==> src/rtl/timestep_sequencer.sv <==
// timestep_sequencer
// Runs num_steps timesteps. Each timestep drains the spike FIFO, swaps the
// accumulator array, waits for the array to settle, reads back the current of
// every neuron tag, and hands each current to the neuron-update unit with a
// valid/ready handshake.
//
// Ports
//   clk, reset              clock, synchronous active-high reset
//   start, num_steps        begin a run (num_steps sampled on an accepted start)
//   cim_busy, fifo_empty    array / spike FIFO status
//   cim_swap                one-cycle swap request
//   cim_read_en, cim_i_tag  read request and tag; data returns READ_LAT later
//   cim_i_in                current read back from the array
//   cur_valid/tag/value     current presented to the neuron-update unit
//   cur_ready               neuron-update unit accepts the current
//   step_count              completed timesteps in the current run
//   running, done, phase    status: not idle, end-of-run pulse, state code
//
// state    | meaning
// IDLE     | waiting for start
// DRAIN    | waiting for empty spike FIFO and idle array
// SWAP     | one-cycle swap request
// SETTLE   | minimum two cycles, then until array not busy
// RD_ISSUE | read request for the current tag
// RD_WAIT  | waiting out the array read latency
// PRESENT  | current offered to the neuron-update unit
// FINISH   | one-cycle done pulse
module timestep_sequencer #(
  parameter int NUMWIDTH = 16,
  parameter int TAGBITS  = 2,
  parameter int READ_LAT = 2
) (
  input  logic                clk,
  input  logic                reset,
  input  logic                start,
  input  logic [15:0]         num_steps,
  input  logic                cim_busy,
  input  logic                fifo_empty,
  output logic                cim_swap,
  output logic                cim_read_en,
  output logic [TAGBITS-1:0]  cim_i_tag,
  input  logic [NUMWIDTH:0]   cim_i_in,
  output logic                cur_valid,
  output logic [TAGBITS-1:0]  cur_tag,
  output logic [NUMWIDTH:0]   cur_value,
  input  logic                cur_ready,
  output logic [15:0]         step_count,
  output logic                running,
  output logic                done,
  output logic [2:0]          phase
);

  localparam int NUMNEURONS = 2 ** TAGBITS;
  localparam logic [TAGBITS-1:0] TAG_LAST = TAGBITS'(NUMNEURONS - 1);

  localparam logic [2:0] IDLE     = 3'd0;
  localparam logic [2:0] DRAIN    = 3'd1;
  localparam logic [2:0] SWAP     = 3'd2;
  localparam logic [2:0] SETTLE   = 3'd3;
  localparam logic [2:0] RD_ISSUE = 3'd4;
  localparam logic [2:0] RD_WAIT  = 3'd5;
  localparam logic [2:0] PRESENT  = 3'd6;
  localparam logic [2:0] FINISH   = 3'd7;

  logic [2:0]          state_q, state_d;
  logic [TAGBITS-1:0]  tag_q, tag_d;
  logic [15:0]         step_count_q, step_count_d;
  logic [15:0]         num_steps_q, num_steps_d;
  logic                settle_q, settle_d;
  logic [7:0]          wait_q, wait_d;
  logic [TAGBITS-1:0]  cur_tag_q, cur_tag_d;
  logic [NUMWIDTH:0]   cur_value_q, cur_value_d;
  logic [15:0]         step_next;

  assign step_next = step_count_q + 16'd1;

  always_comb begin
    state_d      = state_q;
    tag_d        = tag_q;
    step_count_d = step_count_q;
    num_steps_d  = num_steps_q;
    settle_d     = settle_q;
    wait_d       = wait_q;
    cur_tag_d    = cur_tag_q;
    cur_value_d  = cur_value_q;
    case (state_q)
      IDLE: begin
        if (start) begin
          num_steps_d  = num_steps;
          step_count_d = 16'd0;
          state_d      = (num_steps == 16'd0) ? FINISH : DRAIN;
        end
      end
      DRAIN: begin
        if (fifo_empty && !cim_busy) state_d = SWAP;
      end
      SWAP: begin
        // settle_q=1 marks the first of the two mandatory settle cycles
        settle_d = 1'b1;
        state_d  = SETTLE;
      end
      SETTLE: begin
        if (settle_q) begin
          settle_d = 1'b0;
        end else if (!cim_busy) begin
          tag_d   = '0;
          state_d = RD_ISSUE;
        end
      end
      RD_ISSUE: begin
        // RD_WAIT lasts READ_LAT cycles so capture lands on the data-valid cycle
        wait_d  = 8'(READ_LAT - 1);
        state_d = RD_WAIT;
      end
      RD_WAIT: begin
        if (wait_q == 8'd0) begin
          cur_value_d = cim_i_in;
          cur_tag_d   = tag_q;
          state_d     = PRESENT;
        end else begin
          wait_d = wait_q - 8'd1;
        end
      end
      PRESENT: begin
        if (cur_ready) begin
          if (tag_q != TAG_LAST) begin
            tag_d   = tag_q + 1'b1;
            state_d = RD_ISSUE;
          end else begin
            step_count_d = step_next;
            state_d      = (step_next == num_steps_q) ? FINISH : DRAIN;
          end
        end
      end
      FINISH: begin
        state_d = IDLE;
      end
      default: begin
        state_d = IDLE;
      end
    endcase
  end

  always_ff @(posedge clk) begin
    if (reset) begin
      state_q      <= IDLE;
      tag_q        <= '0;
      step_count_q <= 16'd0;
      num_steps_q  <= 16'd0;
      settle_q     <= 1'b0;
      wait_q       <= 8'd0;
      cur_tag_q    <= '0;
      cur_value_q  <= '0;
    end else begin
      state_q      <= state_d;
      tag_q        <= tag_d;
      step_count_q <= step_count_d;
      num_steps_q  <= num_steps_d;
      settle_q     <= settle_d;
      wait_q       <= wait_d;
      cur_tag_q    <= cur_tag_d;
      cur_value_q  <= cur_value_d;
    end
  end

  assign cim_swap    = (state_q == SWAP);
  assign cim_read_en = (state_q == RD_ISSUE);
  assign cim_i_tag   = tag_q;
  assign cur_valid   = (state_q == PRESENT);
  assign cur_tag     = cur_tag_q;
  assign cur_value   = cur_value_q;
  assign step_count  = step_count_q;
  assign running     = (state_q != IDLE);
  assign done        = (state_q == FINISH);
  assign phase       = state_q;

endmodule
==> config.mk <==
export PLATFORM = ihp-sg13g2
export DESIGN_NAME = timestep_sequencer
export DESIGN_NICKNAME = d
export VERILOG_FILES = /design/src/rtl/timestep_sequencer.sv
export SDC_FILE = /design/constraint.sdc
export NUM_CORES = 1
export LEC_CHECK = 0
export BUFFER_PORTS_ARGS = -buffer_cell sg13g2_buf_4
export CAP_MARGIN = 20
export CORE_ASPECT_RATIO = 0.9
export CORE_UTILIZATION = 30
export CTS_BUF_LIST = sg13g2_buf_4 sg13g2_buf_8
export CTS_CLUSTER_DIAMETER = 200
export CTS_CLUSTER_SIZE = 7
export DETAILED_ROUTE_END_ITERATION = 16
export GPL_ROUTABILITY_DRIVEN = 0
export PLACE_DENSITY = 0.56
export SLEW_MARGIN = 20
export SYNTH_ARGS = -nofsm -noshare
export SYNTH_HDL_FRONTEND = slang
export SYNTH_SLANG_ARGS = --single-unit
export TNS_END_PERCENT = 10
==> constraint.sdc <==
create_clock -name clk -period 1.37 [get_ports clk]
set_input_delay 0.274 -clock clk [delete_from_list [all_inputs] [get_ports clk]]
set_output_delay 0.274 -clock clk [all_outputs]
set_load 0.01 [all_outputs]
[Word-level counts from Yosys, hierarchy flattened]
Index checks and enable logic that the tools add are counted.
W data, S select, Z words.
Storage, ports and cells
  bits of input ports: 39
  logic and storage cells: 67
  flip-flop bits (word level): 65
Cells by class
  mux-type cells: 22
  equal/unequal tests: 18
  reductions and logical operators: 16
  add/subtract/negate cells: 3
Operators by type and width (count)
  $mux W16: 3
  $pmux W16 S2: 1
  $mux W3: 9
  $pmux W3 S8: 1
  $add A16 B1 Y16 const B: 1
  $eq A16 B16 Y1: 1
  $logic_not A16 Y1: 1
  $ne A2 B2 Y1 const B: 8
  $pmux W8 S2: 1
  $eq A3 B3 Y1 const B: 4
  $logic_not A8 Y1: 1
  $mux W2: 4
  $mux W8: 1
  $reduce_bool A2 Y1: 4
  $sub A8 B1 Y8 const B: 1
  $eq A3 B2 Y1 const B: 2
  $reduce_and A2 Y1: 3
  $reduce_and A6 Y1: 1
  $reduce_and A5 Y1: 1
  $ne A2 B1 Y1 const B: 2
  $pmux W2 S2: 1
  $reduce_and A4 Y1: 1
  $eq A3 B1 Y1 const B: 1
  $logic_not A3 Y1: 1
  5 further kinds: 5

[Longest topological paths before layout]
Gate-level depths: netlist of run 1.
  depth after elaboration: 6
  gate-level depth with buffers: 9
  depth with buffers taken out: 6

[Least setup slack after synthesis of run 1]
No wires, ideal clock.
  path kind: reg-to-reg
  start: register step_count_q[1] (netlist: step_count[1])
  end: register state_q[2] (netlist: phase[2])
  period minus slack after synthesis: 1.267 ns
  arrival time: 1.143 ns
  library setup time: 0.123 ns
  path slack: 0.103 ns
  required time: 1.247 ns
  stages on the path, launching flop included: 9
  cell sequence: dfrbpq_1 > buf_8 > nand4_1 > buf_4 > nor4_2 > mux2_1 > nand4_1 > o21ai_1 > a21oi_1
On the way
  longest elaborated chain between the ends: 6
Ends and longest elaborated chain
  start, declared: line 67  | logic [15:0] step_count_q, step_count_d;
  start signal, assigned: line 157  | step_count_q <= step_count_d;
  $add A16 B1 Y16: line 75  | assign step_next = step_count_q + 16'd1;
  $eq A16 B16 Y1: line 131  | state_d = (step_next == num_steps_q) ? FINISH : DRAIN;
  $mux W3: line 131
  $mux W3: line 126  | if (tag_q != TAG_LAST) begin
  $mux W3: line 125  | if (cur_ready) begin
  $pmux W3 S8: line 86  | case (state_q)
  end signal, assigned: line 155  | state_q <= state_d;
  end, declared: line 65  | logic [2:0] state_q, state_d;
No other way between the ends. The select of a mux whose other input is x is not followed.
A chain may end at the register's enable or synchronous reset.

[Worst setup path in the final report of run 1]
  start: register step_count_q[2] (netlist: step_count[2])
  end: register state_q[2] (netlist: phase[2])
The elaborated chain is that of the path after synthesis.

==> results of run 1 <==
## final cells by class
| class | instances | area (sq um) |
|---|---|---|
| multi-input cells | 358 | 3415 |
| inverters | 22 | 123.4 |
| repair buffers | 152 | 1753 |
| flip-flops and latches | 65 | 3195 |
| fillers | 1499 | 13660 |
| tie cells | 65 | 471.7 |
| clock buffers | 17 | 401.0 |
| clock inverters | 15 | 81.65 |
## worst max path at each step
stage                     depth (start not counted)  slack (ns)              to
final                                             7        0.07        phase[2]
after detailed placement                          8       -0.04        phase[2]
after CTS                                         7        0.01        phase[1]
after global placement                            7        0.03  step_count[13]
after floorplan                                   8        0.10        phase[2]
after global routing                              7       -0.04        phase[2]
## sequential cells by signal, indices dropped and copies added, names as in the netlist
register,cells
num_steps_q,16
phase,3
cur_tag,2
cur_value,17
cim_i_tag,2
step_count,16
wait_q,8
settle_q,1
## power by group through the flow
stage / Combinational [uW] / Sequential (uW) / Clock [uW]
6_report: 1200 / 2910 / 1530
5_1_grt: 1330 / 2930 / 1670
4_1_cts: 1190 / 2910 / 1570
3_5_place_dp: 1170 / 2930 / 0
3_3_place_gp: 1160 / 2920 / 0
2_1_floorplan: 710 / 2910 / 0
## placed cells by master, fill, tap and decap left out, drive strengths merged
| cell | n |
|---|---|
| nand2 | 84 |
| and3 | 2 |
| or2 | 4 |
| mux2 | 6 |
| nand4 | 14 |
| xnor2 | 6 |
| nor2 | 34 |
| nand2b | 8 |
| inv | 37 |
| nand3b | 5 |
| nor4 | 13 |
| buf | 169 |
| nor3 | 19 |
| nand3 | 15 |
| or4 | 2 |
| nor2b | 11 |
| dfrbpq | 65 |
| xor2 | 8 |
| a21oi | 73 |
| and4 | 3 |
| a21o | 5 |
| o21ai | 28 |
| and2 | 7 |
| tiehi | 65 |
| a22oi | 6 |
| a221oi | 1 |
| or3 | 4 |
## cell families (layout without fill, tap and decap cells)
logic type | count (synthesis) | count (layout) | synth area share (%)
simple gates | 225 | 225 | 28.48
flops | 65 | 65 | 45.32
other cells | 1 | 65 | 0.1033
xor+xnor | 14 | 14 | 2.892
mux | 6 | 6 | 1.549
buf+inv | 57 | 206 | 6.507
compound gates | 113 | 113 | 15.15
## repair_timing
action | 4_1_cts | 5_1_grt
gates resized for setup | 4 | 15
setup buffers | 0 | 6
pin swaps | 0 | 16
gates cloned | 0 | 0
endpoints found under the setup margin | 4 | 27
## per-stage QoR
stage               area (sq um)  power (uW)  cells
floorplan                   7492        3621    545
global placement            8852        4083    656
detailed placement          8852        4102    656
CTS                         9351        5669    688
global route                9440        5926    694
finish                      9440        5644    694
## cell usage after synthesis
cell type  number
xnor2_1         6
nor4_1          9
and4_1          3
or2_1           4
o21ai_1        28
nor2b_1        10
a21oi_1        72
inv_1          22
dfrbpq_1       65
and2_1          7
nand3b_1        5
nand2b_1        8
tiehi           1
buf_8           2
nor3_1         18
or3_1           4
nor4_2          4
buf_4           4
or4_1           2
nand3_1        15
nor3_2          1
a21o_1          5
nor2b_2         1
mux2_1          6
nor2_2          1
nand2_1        84
a221oi_1        1
a21oi_2         1
and3_1          2
buf_2          12
buf_1          17
xor2_1          8
nor2_1         33
a22oi_1         6
nand4_1        14
## layer usage
layer / vias to the layer above / track usage, % / share of wire, %
Metal2: 1763 / 16.06 / 53
Metal1: 2055 / - / -
Metal3: 48 / 10.52 / 45
Metal4: 0 / 0 / 1.7
Metal5: - / 0 / 0
## worst register-to-register path: stages, from the launching register on
cell	delay, ns
dfrbpq_2	0.19
nand4_1	0.13
buf_4	0.13
nor4_2	0.21
mux2_1	0.16
nand4_1	0.17
o21ai_1	0.13
a21oi_1	0.05
==> flow_metrics.env, run 1 <==
export IMPL_drt_pass1_iterations=4
export IMPL_max_slew_margin_pct=88.48
export IMPL_die_height_microns=180.2
export IMPL_holdPathEnd="cur_value[0]"
export IMPL_maximum_frequency_from_static_timing_analysis_ghz=0.7717
export IMPL_route_detailed_vias_per_inst=5.571
export IMPL_cts_hold_fix_buffers=0
export IMPL_drt_wirelength_per_cell_microns=23.97
export IMPL_timing_final_crit_period_ns=1.296
export IMPL_critical_path_top_delay_family="simple AND/OR/NAND/NOR gates"
export IMPL_synth_area_per_cell_sq_um=14.61
export IMPL_seq_cells_post_synth=65
export IMPL_syn_cell_area_sq_um=7027
export IMPL_reg2reg_setup_slack_ns=0.07
export IMPL_clkSlewWorstSetupHoldPaths_ns=0.03
export IMPL_hold_start="cim_i_in[0]"
export IMPL_area_growth_syn_to_layout_pct=34.34
export IMPL_rsz0062_at_grt="true"
export IMPL_core_area_sq_um=23100
export IMPL_yosysSeqAreaShare_pct=45.32
export IMPL_end_kind="flop"
export IMPL_cts_root_to_sink_buffers=2
export IMPL_seqPwrFrac_pct=51.6
export IMPL_switching_power_uw=1367
export IMPL_internal_power_uw=4277
export IMPL_netSwitchingFraction_pct=24.22
export IMPL_max_vdd_ir_drop_uv=13080
export IMPL_grt_max_degree=17
export IMPL_timing_final_crit_share_pct=94.58
export IMPL_antenna_diode_count=0
export IMPL_clockRootBuffer="buf_8"
export IMPL_synth_largest_area_cell="dfrbpq_1"
export IMPL_critical_path_top_cell_by_count="nand4_1"
export IMPL_timing_critical_path_required_ns=1.48
export IMPL_worst_hold_path_num_cells=3
export IMPL_failed_checks="fanout limit"
export IMPL_synth_top_cell_area_share_pct=45.32
export IMPL_hold_ws_ns=0.2132
export IMPL_power_density_nw_per_um2=597.9
export IMPL_reg2reg_to="phase[2]"
export IMPL_timing_max_cap_violations=0
export IMPL_critical_path_max_fanout=7
export IMPL_timing_critical_path_slowest_cell_delay_ns=0.21
export IMPL_tritoncts="done"
export IMPL_p_clk_share_pct=27.2
export IMPL_metal3WireLength_microns=7532
export IMPL_grt_util_all_layers_pct=6.504
export IMPL_core_rowCount=38
export IMPL_route_antenna_remaining_nets=0
export IMPL_worst_clock_skew_ns=0.004231
export IMPL_port_buffer_count=83
export IMPL_crit_path_top_delay_cell="nor4_2"
export IMPL_drv_fanout=1
export IMPL_synthDistinctLibCells=35
export IMPL_antenna_violations_before_repair=0
export IMPL_ioPinCount=84
export IMPL_htree_depth=4
export IMPL_cp_cell_sequence="nand4_1, buf_4, nor4_2, mux2_1, nand4_1, o21ai_1, a21oi_1"
export IMPL_finalNetCount=720
export IMPL_cp_arrival_ns=1.41
export IMPL_numCtsBuffers=17
export IMPL_synthCells=481
export IMPL_run_status="finished, violations left"
export IMPL_setup_ws_ns=0.07420
export IMPL_floorplan_tapcells=0
export IMPL_leakage_uw=0.8915
export IMPL_final_setup_tns_ns=0
export IMPL_global_route_wire_length_before_repair_microns=26390
export IMPL_report_final_slew_viol_count=0
export IMPL_hold_path_class="primary input to flop"
export IMPL_dp_final_hpwl_microns=13450
export IMPL_startpoint_type="flop"
export IMPL_number_of_buffer_and_inverter_instances_along_the_worst_setup_path=1
export IMPL_detailroute_via_count=3866
export IMPL_synthesis_yosys_warnings=1
export IMPL_route_layer_metal2_wl_microns=8816
export IMPL_cts_sink_count=65
export IMPL_detail_route_drc_violations=0
export IMPL_worst_slew_pin_transition_ns=0.2889
export IMPL_overflow=0
export IMPL_detail_route_wirelength_microns=16630
export IMPL_grt_pass1_vias=3969
export IMPL_pre_cts_slack_ns=-0.03701
export IMPL_combinationalPowerShare_pct=21.2
export IMPL_finalCoreUtilization_pct=40.87
export IMPL_fp_dieW_microns=196.3
export IMPL_drc_marker_count_from_the_first_detailed_route_iteration=230
export IMPL_crit_start="step_count[2]"
export IMPL_wl_metal4_microns=284
export IMPL_final_layout_size_suffix_gt1_share_pct=20.46
export IMPL_worst_skew_pair_latency_ns=0.23
export IMPL_reg2reg_from="step_count[2]"
export IMPL_rr_worst_depth=7
export IMPL_report_final_hold_viol_count=0
export IMPL_setup_viol=0
export IMPL_initial_core_util_pct=30.42
export IMPL_worst_setup_path_type="flop to flop"
export IMPL_yosys_top_cells_area="dfrbpq_1, a21oi_1, nand2_1"
export IMPL_die_area_sq_um=35380
(Power assumes the default switching activity.)
==> run 2: changes to the inputs <==
--- a/config.mk
+++ b/config.mk
@@ -8,13 +8,14 @@
 export BUFFER_PORTS_ARGS = -buffer_cell sg13g2_buf_4
 export CAP_MARGIN = 20
 export CORE_ASPECT_RATIO = 0.9
-export CORE_UTILIZATION = 30
+export CORE_UTILIZATION = 40
 export CTS_BUF_LIST = sg13g2_buf_4 sg13g2_buf_8
 export CTS_CLUSTER_DIAMETER = 200
 export CTS_CLUSTER_SIZE = 7
 export DETAILED_ROUTE_END_ITERATION = 16
 export GPL_ROUTABILITY_DRIVEN = 0
-export PLACE_DENSITY = 0.56
+export MAX_ROUTING_LAYER = Metal4
+export PLACE_DENSITY = 0.69
 export SLEW_MARGIN = 20
 export SYNTH_ARGS = -nofsm -noshare
 export SYNTH_HDL_FRONTEND = slang
==> flow_metrics.env, run 2 (synthesized netlist as in run 1, its figures left out) <==
export IMPL_run_status="finished, violations left"
export IMPL_failed_checks="fanout limit"
export IMPL_cp_arrival_ns=1.44
export IMPL_layout_common_cells="buf_4, nand2_1, a21oi_1"
export IMPL_worst_slew_pin_transition_ns=0.3538
export IMPL_tritoncts="done"
export IMPL_layout_cells_most_common="buf_4"
export IMPL_detailroute_via_count=3853
export IMPL_report_final_slew_viol_count=0
export IMPL_end_kind="flop"
export IMPL_floorplan_tapcells=0
export IMPL_route_detailed_vias_per_inst=5.512
export IMPL_metal4_usage_pct=0
export IMPL_worst_skew_pair_latency_ns=0.23
export IMPL_setup_viol=0
export IMPL_timing_critical_path_required_ns=1.47
export IMPL_antenna_diode_count=0
export IMPL_hold_ws_ns=0.2119
export IMPL_critical_path_max_fanout=7
export IMPL_route_antenna_remaining_nets=0
export IMPL_antenna_violations_before_repair=0
export IMPL_final_cell_count_no_fill=699
export IMPL_htree_depth=4
export IMPL_grt_util_all_layers_pct=10.65
export IMPL_die_area_sq_um=28080
export IMPL_clockRootBuffer="buf_8"
export IMPL_area_sequential_sq_um=3197
export IMPL_numCtsBuffers=17
export IMPL_global_route_wire_length_before_repair_microns=24790
export IMPL_detail_route_drc_violations=0
export IMPL_setup_ws_ns=0.03513
export IMPL_drt_wirelength_per_cell_microns=22.36
export IMPL_max_slew_margin_pct=85.89
export IMPL_initial_core_util_pct=41.73
export IMPL_drv_fanout=1
export IMPL_worst_clock_skew_ns=0.008025
export IMPL_dp_final_hpwl_microns=12490
export IMPL_leakage_uw=0.5133
export IMPL_grt_use_metal3_pct=13.36
export IMPL_hold_path_class="primary input to flop"
export IMPL_report_final_hold_viol_count=0
export IMPL_area_growth_syn_to_layout_pct=34.96
export IMPL_drc_marker_count_from_the_first_detailed_route_iteration=180
export IMPL_max_vdd_ir_drop_uv=9115
export IMPL_cts_root_to_sink_buffers=2
export IMPL_fp_dieW_microns=174.7
export IMPL_core_area_sq_um=16840
export IMPL_port_buffer_count=83
export IMPL_placedCellCount=656
export IMPL_flip_flop_count_of_the_largest_register_after_layout=17
export IMPL_finalNetCount=725
export IMPL_detail_route_wirelength_microns=15630
export IMPL_overflow=0
export IMPL_grt_busiest_layer="Metal2"
export IMPL_cts_sink_count=65
export IMPL_maximum_frequency_from_static_timing_analysis_ghz=0.7491
export IMPL_die_height_microns=160.7
export IMPL_drt_pass1_iterations=4
export IMPL_finalPower_uw=5656
export IMPL_startpoint_type="flop"
export IMPL_grt_pass1_vias=3965
export IMPL_pre_cts_slack_ns=0.03529
export IMPL_multi_input_area_sq_um=3420
export IMPL_final_layout_size_suffix_gt1_share_pct=19.46
export IMPL_cts_hold_fix_buffers=0
export IMPL_timing_final_crit_share_pct=97.44
export IMPL_timing_max_cap_violations=0
export IMPL_timing_final_crit_period_ns=1.335
export IMPL_grt_max_degree=17
export IMPL_clkSlewWorstSetupHoldPaths_ns=0.03
export IMPL_power_density_nw_per_um2=596.4
export IMPL_worst_setup_path_type="flop to flop"
export IMPL_grt_util_metal2_pct=17.71
export IMPL_finalCoreUtilization_pct=56.33
export IMPL_core_rowCount=32
export IMPL_filler_cell_count=936
export IMPL_ioPinCount=84
==> run 2: cell count changes in the layout (fill, tap and decap cells not counted), sizes merged <==
cell	change
buf	+5
==> run 2: layout make-up <==
type	count	area share [%]
timing repair buffer	157	18.86
sequential	65	33.71
multi-input combinational	358	36.06
clock buffer	17	4.228
clock inverter	15	0.8609
tie	65	4.974
inverter	22	1.301
==> run 2: critical path, stage by stage (launching register included) <==
cell	delay, ns
dfrbpq_1	0.19
buf_2	0.12
buf_2	0.11
o21ai_1	0.06
nor2_1	0.08
or4_1	0.27
buf_1	0.11
a21o_1	0.12
nor2_1	0.08
a21oi_1	0.07
==> run 2: what timing repair did <==
item,CTS,global route
cloned,0,0
pin swaps,0,13
setup buffers,0,11
gates resized for setup,2,18
endpoints found under the hold margin,0,0
endpoints found under the setup margin,2,29
==> run 2: through the flow <==
| stage | TNS [ns] | instance area, sq um |
|---|---|---|
| after CTS | 0 | 9344 |
| after global placement | 0 | 8852 |
| after detailed placement | 0 | 8852 |
| after global routing | -0.008370 | 9484 |
| after floorplan | 0 | 7492 |
| final | 0 | 9484 |
==> run 2: where the power goes <==
group,internal (uW),switching [uW]
registers,2810,97.2
logic,552,671
clock network,934,589
total,4300,1360
==> run 2: routing by layer <==
layer   up-vias  wire, microns
Metal5        -              0
Metal4        0            327
Metal3       75           7613
Metal2     1718           7693
Metal1     2060              -
==> run 2: path summary, 6_finish.rpt <==
check	slack (ns)	from	depth (start not counted)	end
setup / recovery	0.04	phase[1]	9	phase[1]
hold / removal	0.21	reset	2	cim_i_tag[0]
hold reg to reg	0.30	wait_q[7]	2	wait_q[7]
setup reg to reg	0.04	phase[1]	9	phase[1]
==> run 3: changes to the inputs <==
--- a/config.mk
+++ b/config.mk
@@ -6,16 +6,16 @@
 export NUM_CORES = 1
 export LEC_CHECK = 0
 export BUFFER_PORTS_ARGS = -buffer_cell sg13g2_buf_4
-export CAP_MARGIN = 20
 export CORE_ASPECT_RATIO = 0.9
-export CORE_UTILIZATION = 40
+export CORE_MARGIN = 20
+export CORE_UTILIZATION = 55
 export CTS_BUF_LIST = sg13g2_buf_4 sg13g2_buf_8
 export CTS_CLUSTER_DIAMETER = 200
 export CTS_CLUSTER_SIZE = 7
 export DETAILED_ROUTE_END_ITERATION = 16
 export GPL_ROUTABILITY_DRIVEN = 0
 export MAX_ROUTING_LAYER = Metal4
-export PLACE_DENSITY = 0.69
+export PLACE_DENSITY = 0.89
 export SLEW_MARGIN = 20
 export SYNTH_ARGS = -nofsm -noshare
 export SYNTH_HDL_FRONTEND = slang
==> flow_metrics.env, run 3 (synthesized netlist as in run 1, its figures left out) <==
export IMPL_run_status="finished, violations left"
export IMPL_failed_checks="fanout limit, setup timing"
export IMPL_combinationalPowerShare_pct=22.1
export IMPL_worst_skew_pair_latency_ns=0.33
export IMPL_max_slew_margin_pct=86.39
export IMPL_detailroute_via_count=4319
export IMPL_placedCellCount=657
export IMPL_antenna_violations_before_repair=0
export IMPL_timing_final_crit_period_ns=1.375
export IMPL_hold_path_class="primary input to flop"
export IMPL_drc_marker_count_from_the_first_detailed_route_iteration=305
export IMPL_metal3WireLength_microns=7675
export IMPL_crit_path_top_delay_cell="nor4_2"
export IMPL_overflow=0
export IMPL_core_rowCount=27
export IMPL_worst_slew_pin_transition_ns=0.3412
export IMPL_htree_depth=4
export IMPL_power_density_nw_per_um2=598.2
export IMPL_detail_route_wirelength_microns=17960
export IMPL_route_detailed_vias_per_inst=6.152
export IMPL_hold_ws_ns=0.1107
export IMPL_fp_dieW_microns=159.2
export IMPL_numCtsBuffers=17
export IMPL_startpoint_type="flop"
export IMPL_layout_cells_most_common="buf_4"
export IMPL_grt_max_degree=17
export IMPL_flip_flop_count_of_the_largest_register_after_layout=17
export IMPL_internal_power_uw=4285
export IMPL_tritoncts="done"
export IMPL_route_antenna_remaining_nets=0
export IMPL_report_final_hold_viol_count=0
export IMPL_dp_final_hpwl_microns=13380
export IMPL_filler_cell_count=488
export IMPL_setup_ws_ns=-0.004503
export IMPL_rsz0062_at_grt="true"
export IMPL_ioPinCount=84
export IMPL_cp_cell_sequence="nand4_1, buf_2, nor4_2, mux2_1, nand4_1, o21ai_1, a21oi_1"
export IMPL_cts_sink_count=65
export IMPL_p_clk_share_pct=26.3
export IMPL_timing_max_cap_violations=0
export IMPL_core_area_sq_um=12100
export IMPL_area_growth_syn_to_layout_pct=35.19
export IMPL_layout_common_cells="buf_4, nand2_1, a21oi_1"
export IMPL_critical_path_top_delay_family="simple AND/OR/NAND/NOR gates"
export IMPL_end_kind="flop"
export IMPL_initial_core_util_pct=58.07
export IMPL_drt_wirelength_per_cell_microns=25.58
export IMPL_timing_critical_path_required_ns=1.59
export IMPL_finish_instance_area_sq_um=9500
export IMPL_port_buffer_count=83
export IMPL_drv_fanout=1
export IMPL_critical_path_top_cell_by_count="nand4_1"
export IMPL_multi_input_area_sq_um=3413
export IMPL_clkSlewWorstSetupHoldPaths_ns=0.04
export IMPL_dpl_cell_area_sq_um=8833
export IMPL_seqPwrFrac_pct=51.6
export IMPL_netSwitchingFraction_pct=24.61
export IMPL_setup_viol=1
export IMPL_global_route_wire_length_before_repair_microns=26470
export IMPL_wl_metal4_microns=1469
export IMPL_final_layout_size_suffix_gt1_share_pct=19.94
export IMPL_report_final_slew_viol_count=0
export IMPL_antenna_diode_count=0
export IMPL_timing_critical_path_slowest_cell_delay_ns=0.25
export IMPL_route_layer_metal2_wl_microns=8815
export IMPL_floorplan_tapcells=0
export IMPL_worst_setup_path_type="flop to flop"
export IMPL_die_area_sq_um=23430
export IMPL_leakage_uw=0.2325
export IMPL_number_of_buffer_and_inverter_instances_along_the_worst_setup_path=1
export IMPL_clockRootBuffer="buf_4"
export IMPL_switching_power_uw=1399
export IMPL_finalPower_uw=5683
export IMPL_drt_pass1_iterations=5
export IMPL_area_sequential_sq_um=3195
export IMPL_grt_pass1_vias=4041
export IMPL_detail_route_drc_violations=0
export IMPL_final_cell_count_no_fill=702
export IMPL_cts_root_to_sink_buffers=2
export IMPL_die_height_microns=147.2
export IMPL_finalCoreUtilization_pct=78.51
export IMPL_cp_arrival_ns=1.59
export IMPL_max_vdd_ir_drop_uv=16070
export IMPL_grt_util_all_layers_pct=13.75
export IMPL_timing_final_crit_share_pct=100.3
export IMPL_worst_clock_skew_ns=0.004881
export IMPL_maximum_frequency_from_static_timing_analysis_ghz=0.7275
export IMPL_finalNetCount=728
export IMPL_critical_path_max_fanout=5
run 3: area by class of cell:
cell class                 instances  area share, %
multi-input combinational        358          35.92
sequential                        65          33.63
timing repair buffer             160          19.17
tie                               65          4.966
clock buffer                      17          4.125
inverter                          22          1.318
clock inverter                    15         0.8594
run 3: repair_timing:
action / CTS / global route
resized for setup: 9 / 20
pin swaps: 0 / 17
hold buffers: 0 / 0
setup endpoints to repair: 7 / 22
hold endpoints to repair: 0 / 0
setup buffers: 2 / 11
run 3: worst paths after layout:
path | start | endpoint | slack, ns | depth (start not counted)
setup / recovery | step_count[8] | phase[1] | -0.005 | 7
hold / removal | cim_i_in[3] | cur_value[3] | 0.11 | 3
setup reg to reg | step_count[8] | phase[1] | -0.005 | 7
hold reg to reg | cur_value[3] | cur_value[3] | 0.31 | 2
run 3: metrics by stage:
| stage | worst slack [ns] | setup TNS (ns) |
|---|---|---|
| 2_1_floorplan | 0.1033 | 0 |
| 4_1_cts | -0.04011 | -0.06082 |
| 6_report | -0.004503 | -0.004503 |
| 3_3_place_gp | 0.08100 | 0 |
| 5_1_grt | -0.08930 | -0.3213 |
| 3_5_place_dp | -0.007160 | -0.007160 |
run 3: worst min-delay path, cell delays in order:
cell and delay, ns:
buf_4 0.06, nand2_1 0.03, a21oi_1 0.05
run 3: metal layers:
| layer | vias to the layer above | share of wire, % | track usage [%] |
|---|---|---|---|
| Metal4 | 0 | 8.2 | 0.03932 |
| Metal1 | 2062 | - | - |
| Metal5 | - | 0 | - |
| Metal2 | 1982 | 49 | 25.71 |
| Metal3 | 275 | 43 | 15.06 |
run 3: power groups by stage:
stage	clock network [uW]	registers, uW	logic, uW
CTS	1500	2930	1150
finish	1490	2930	1260
detailed placement	0	2950	1120
floorplan	0	2910	710
global placement	0	2930	1080
global route	1580	2950	1360
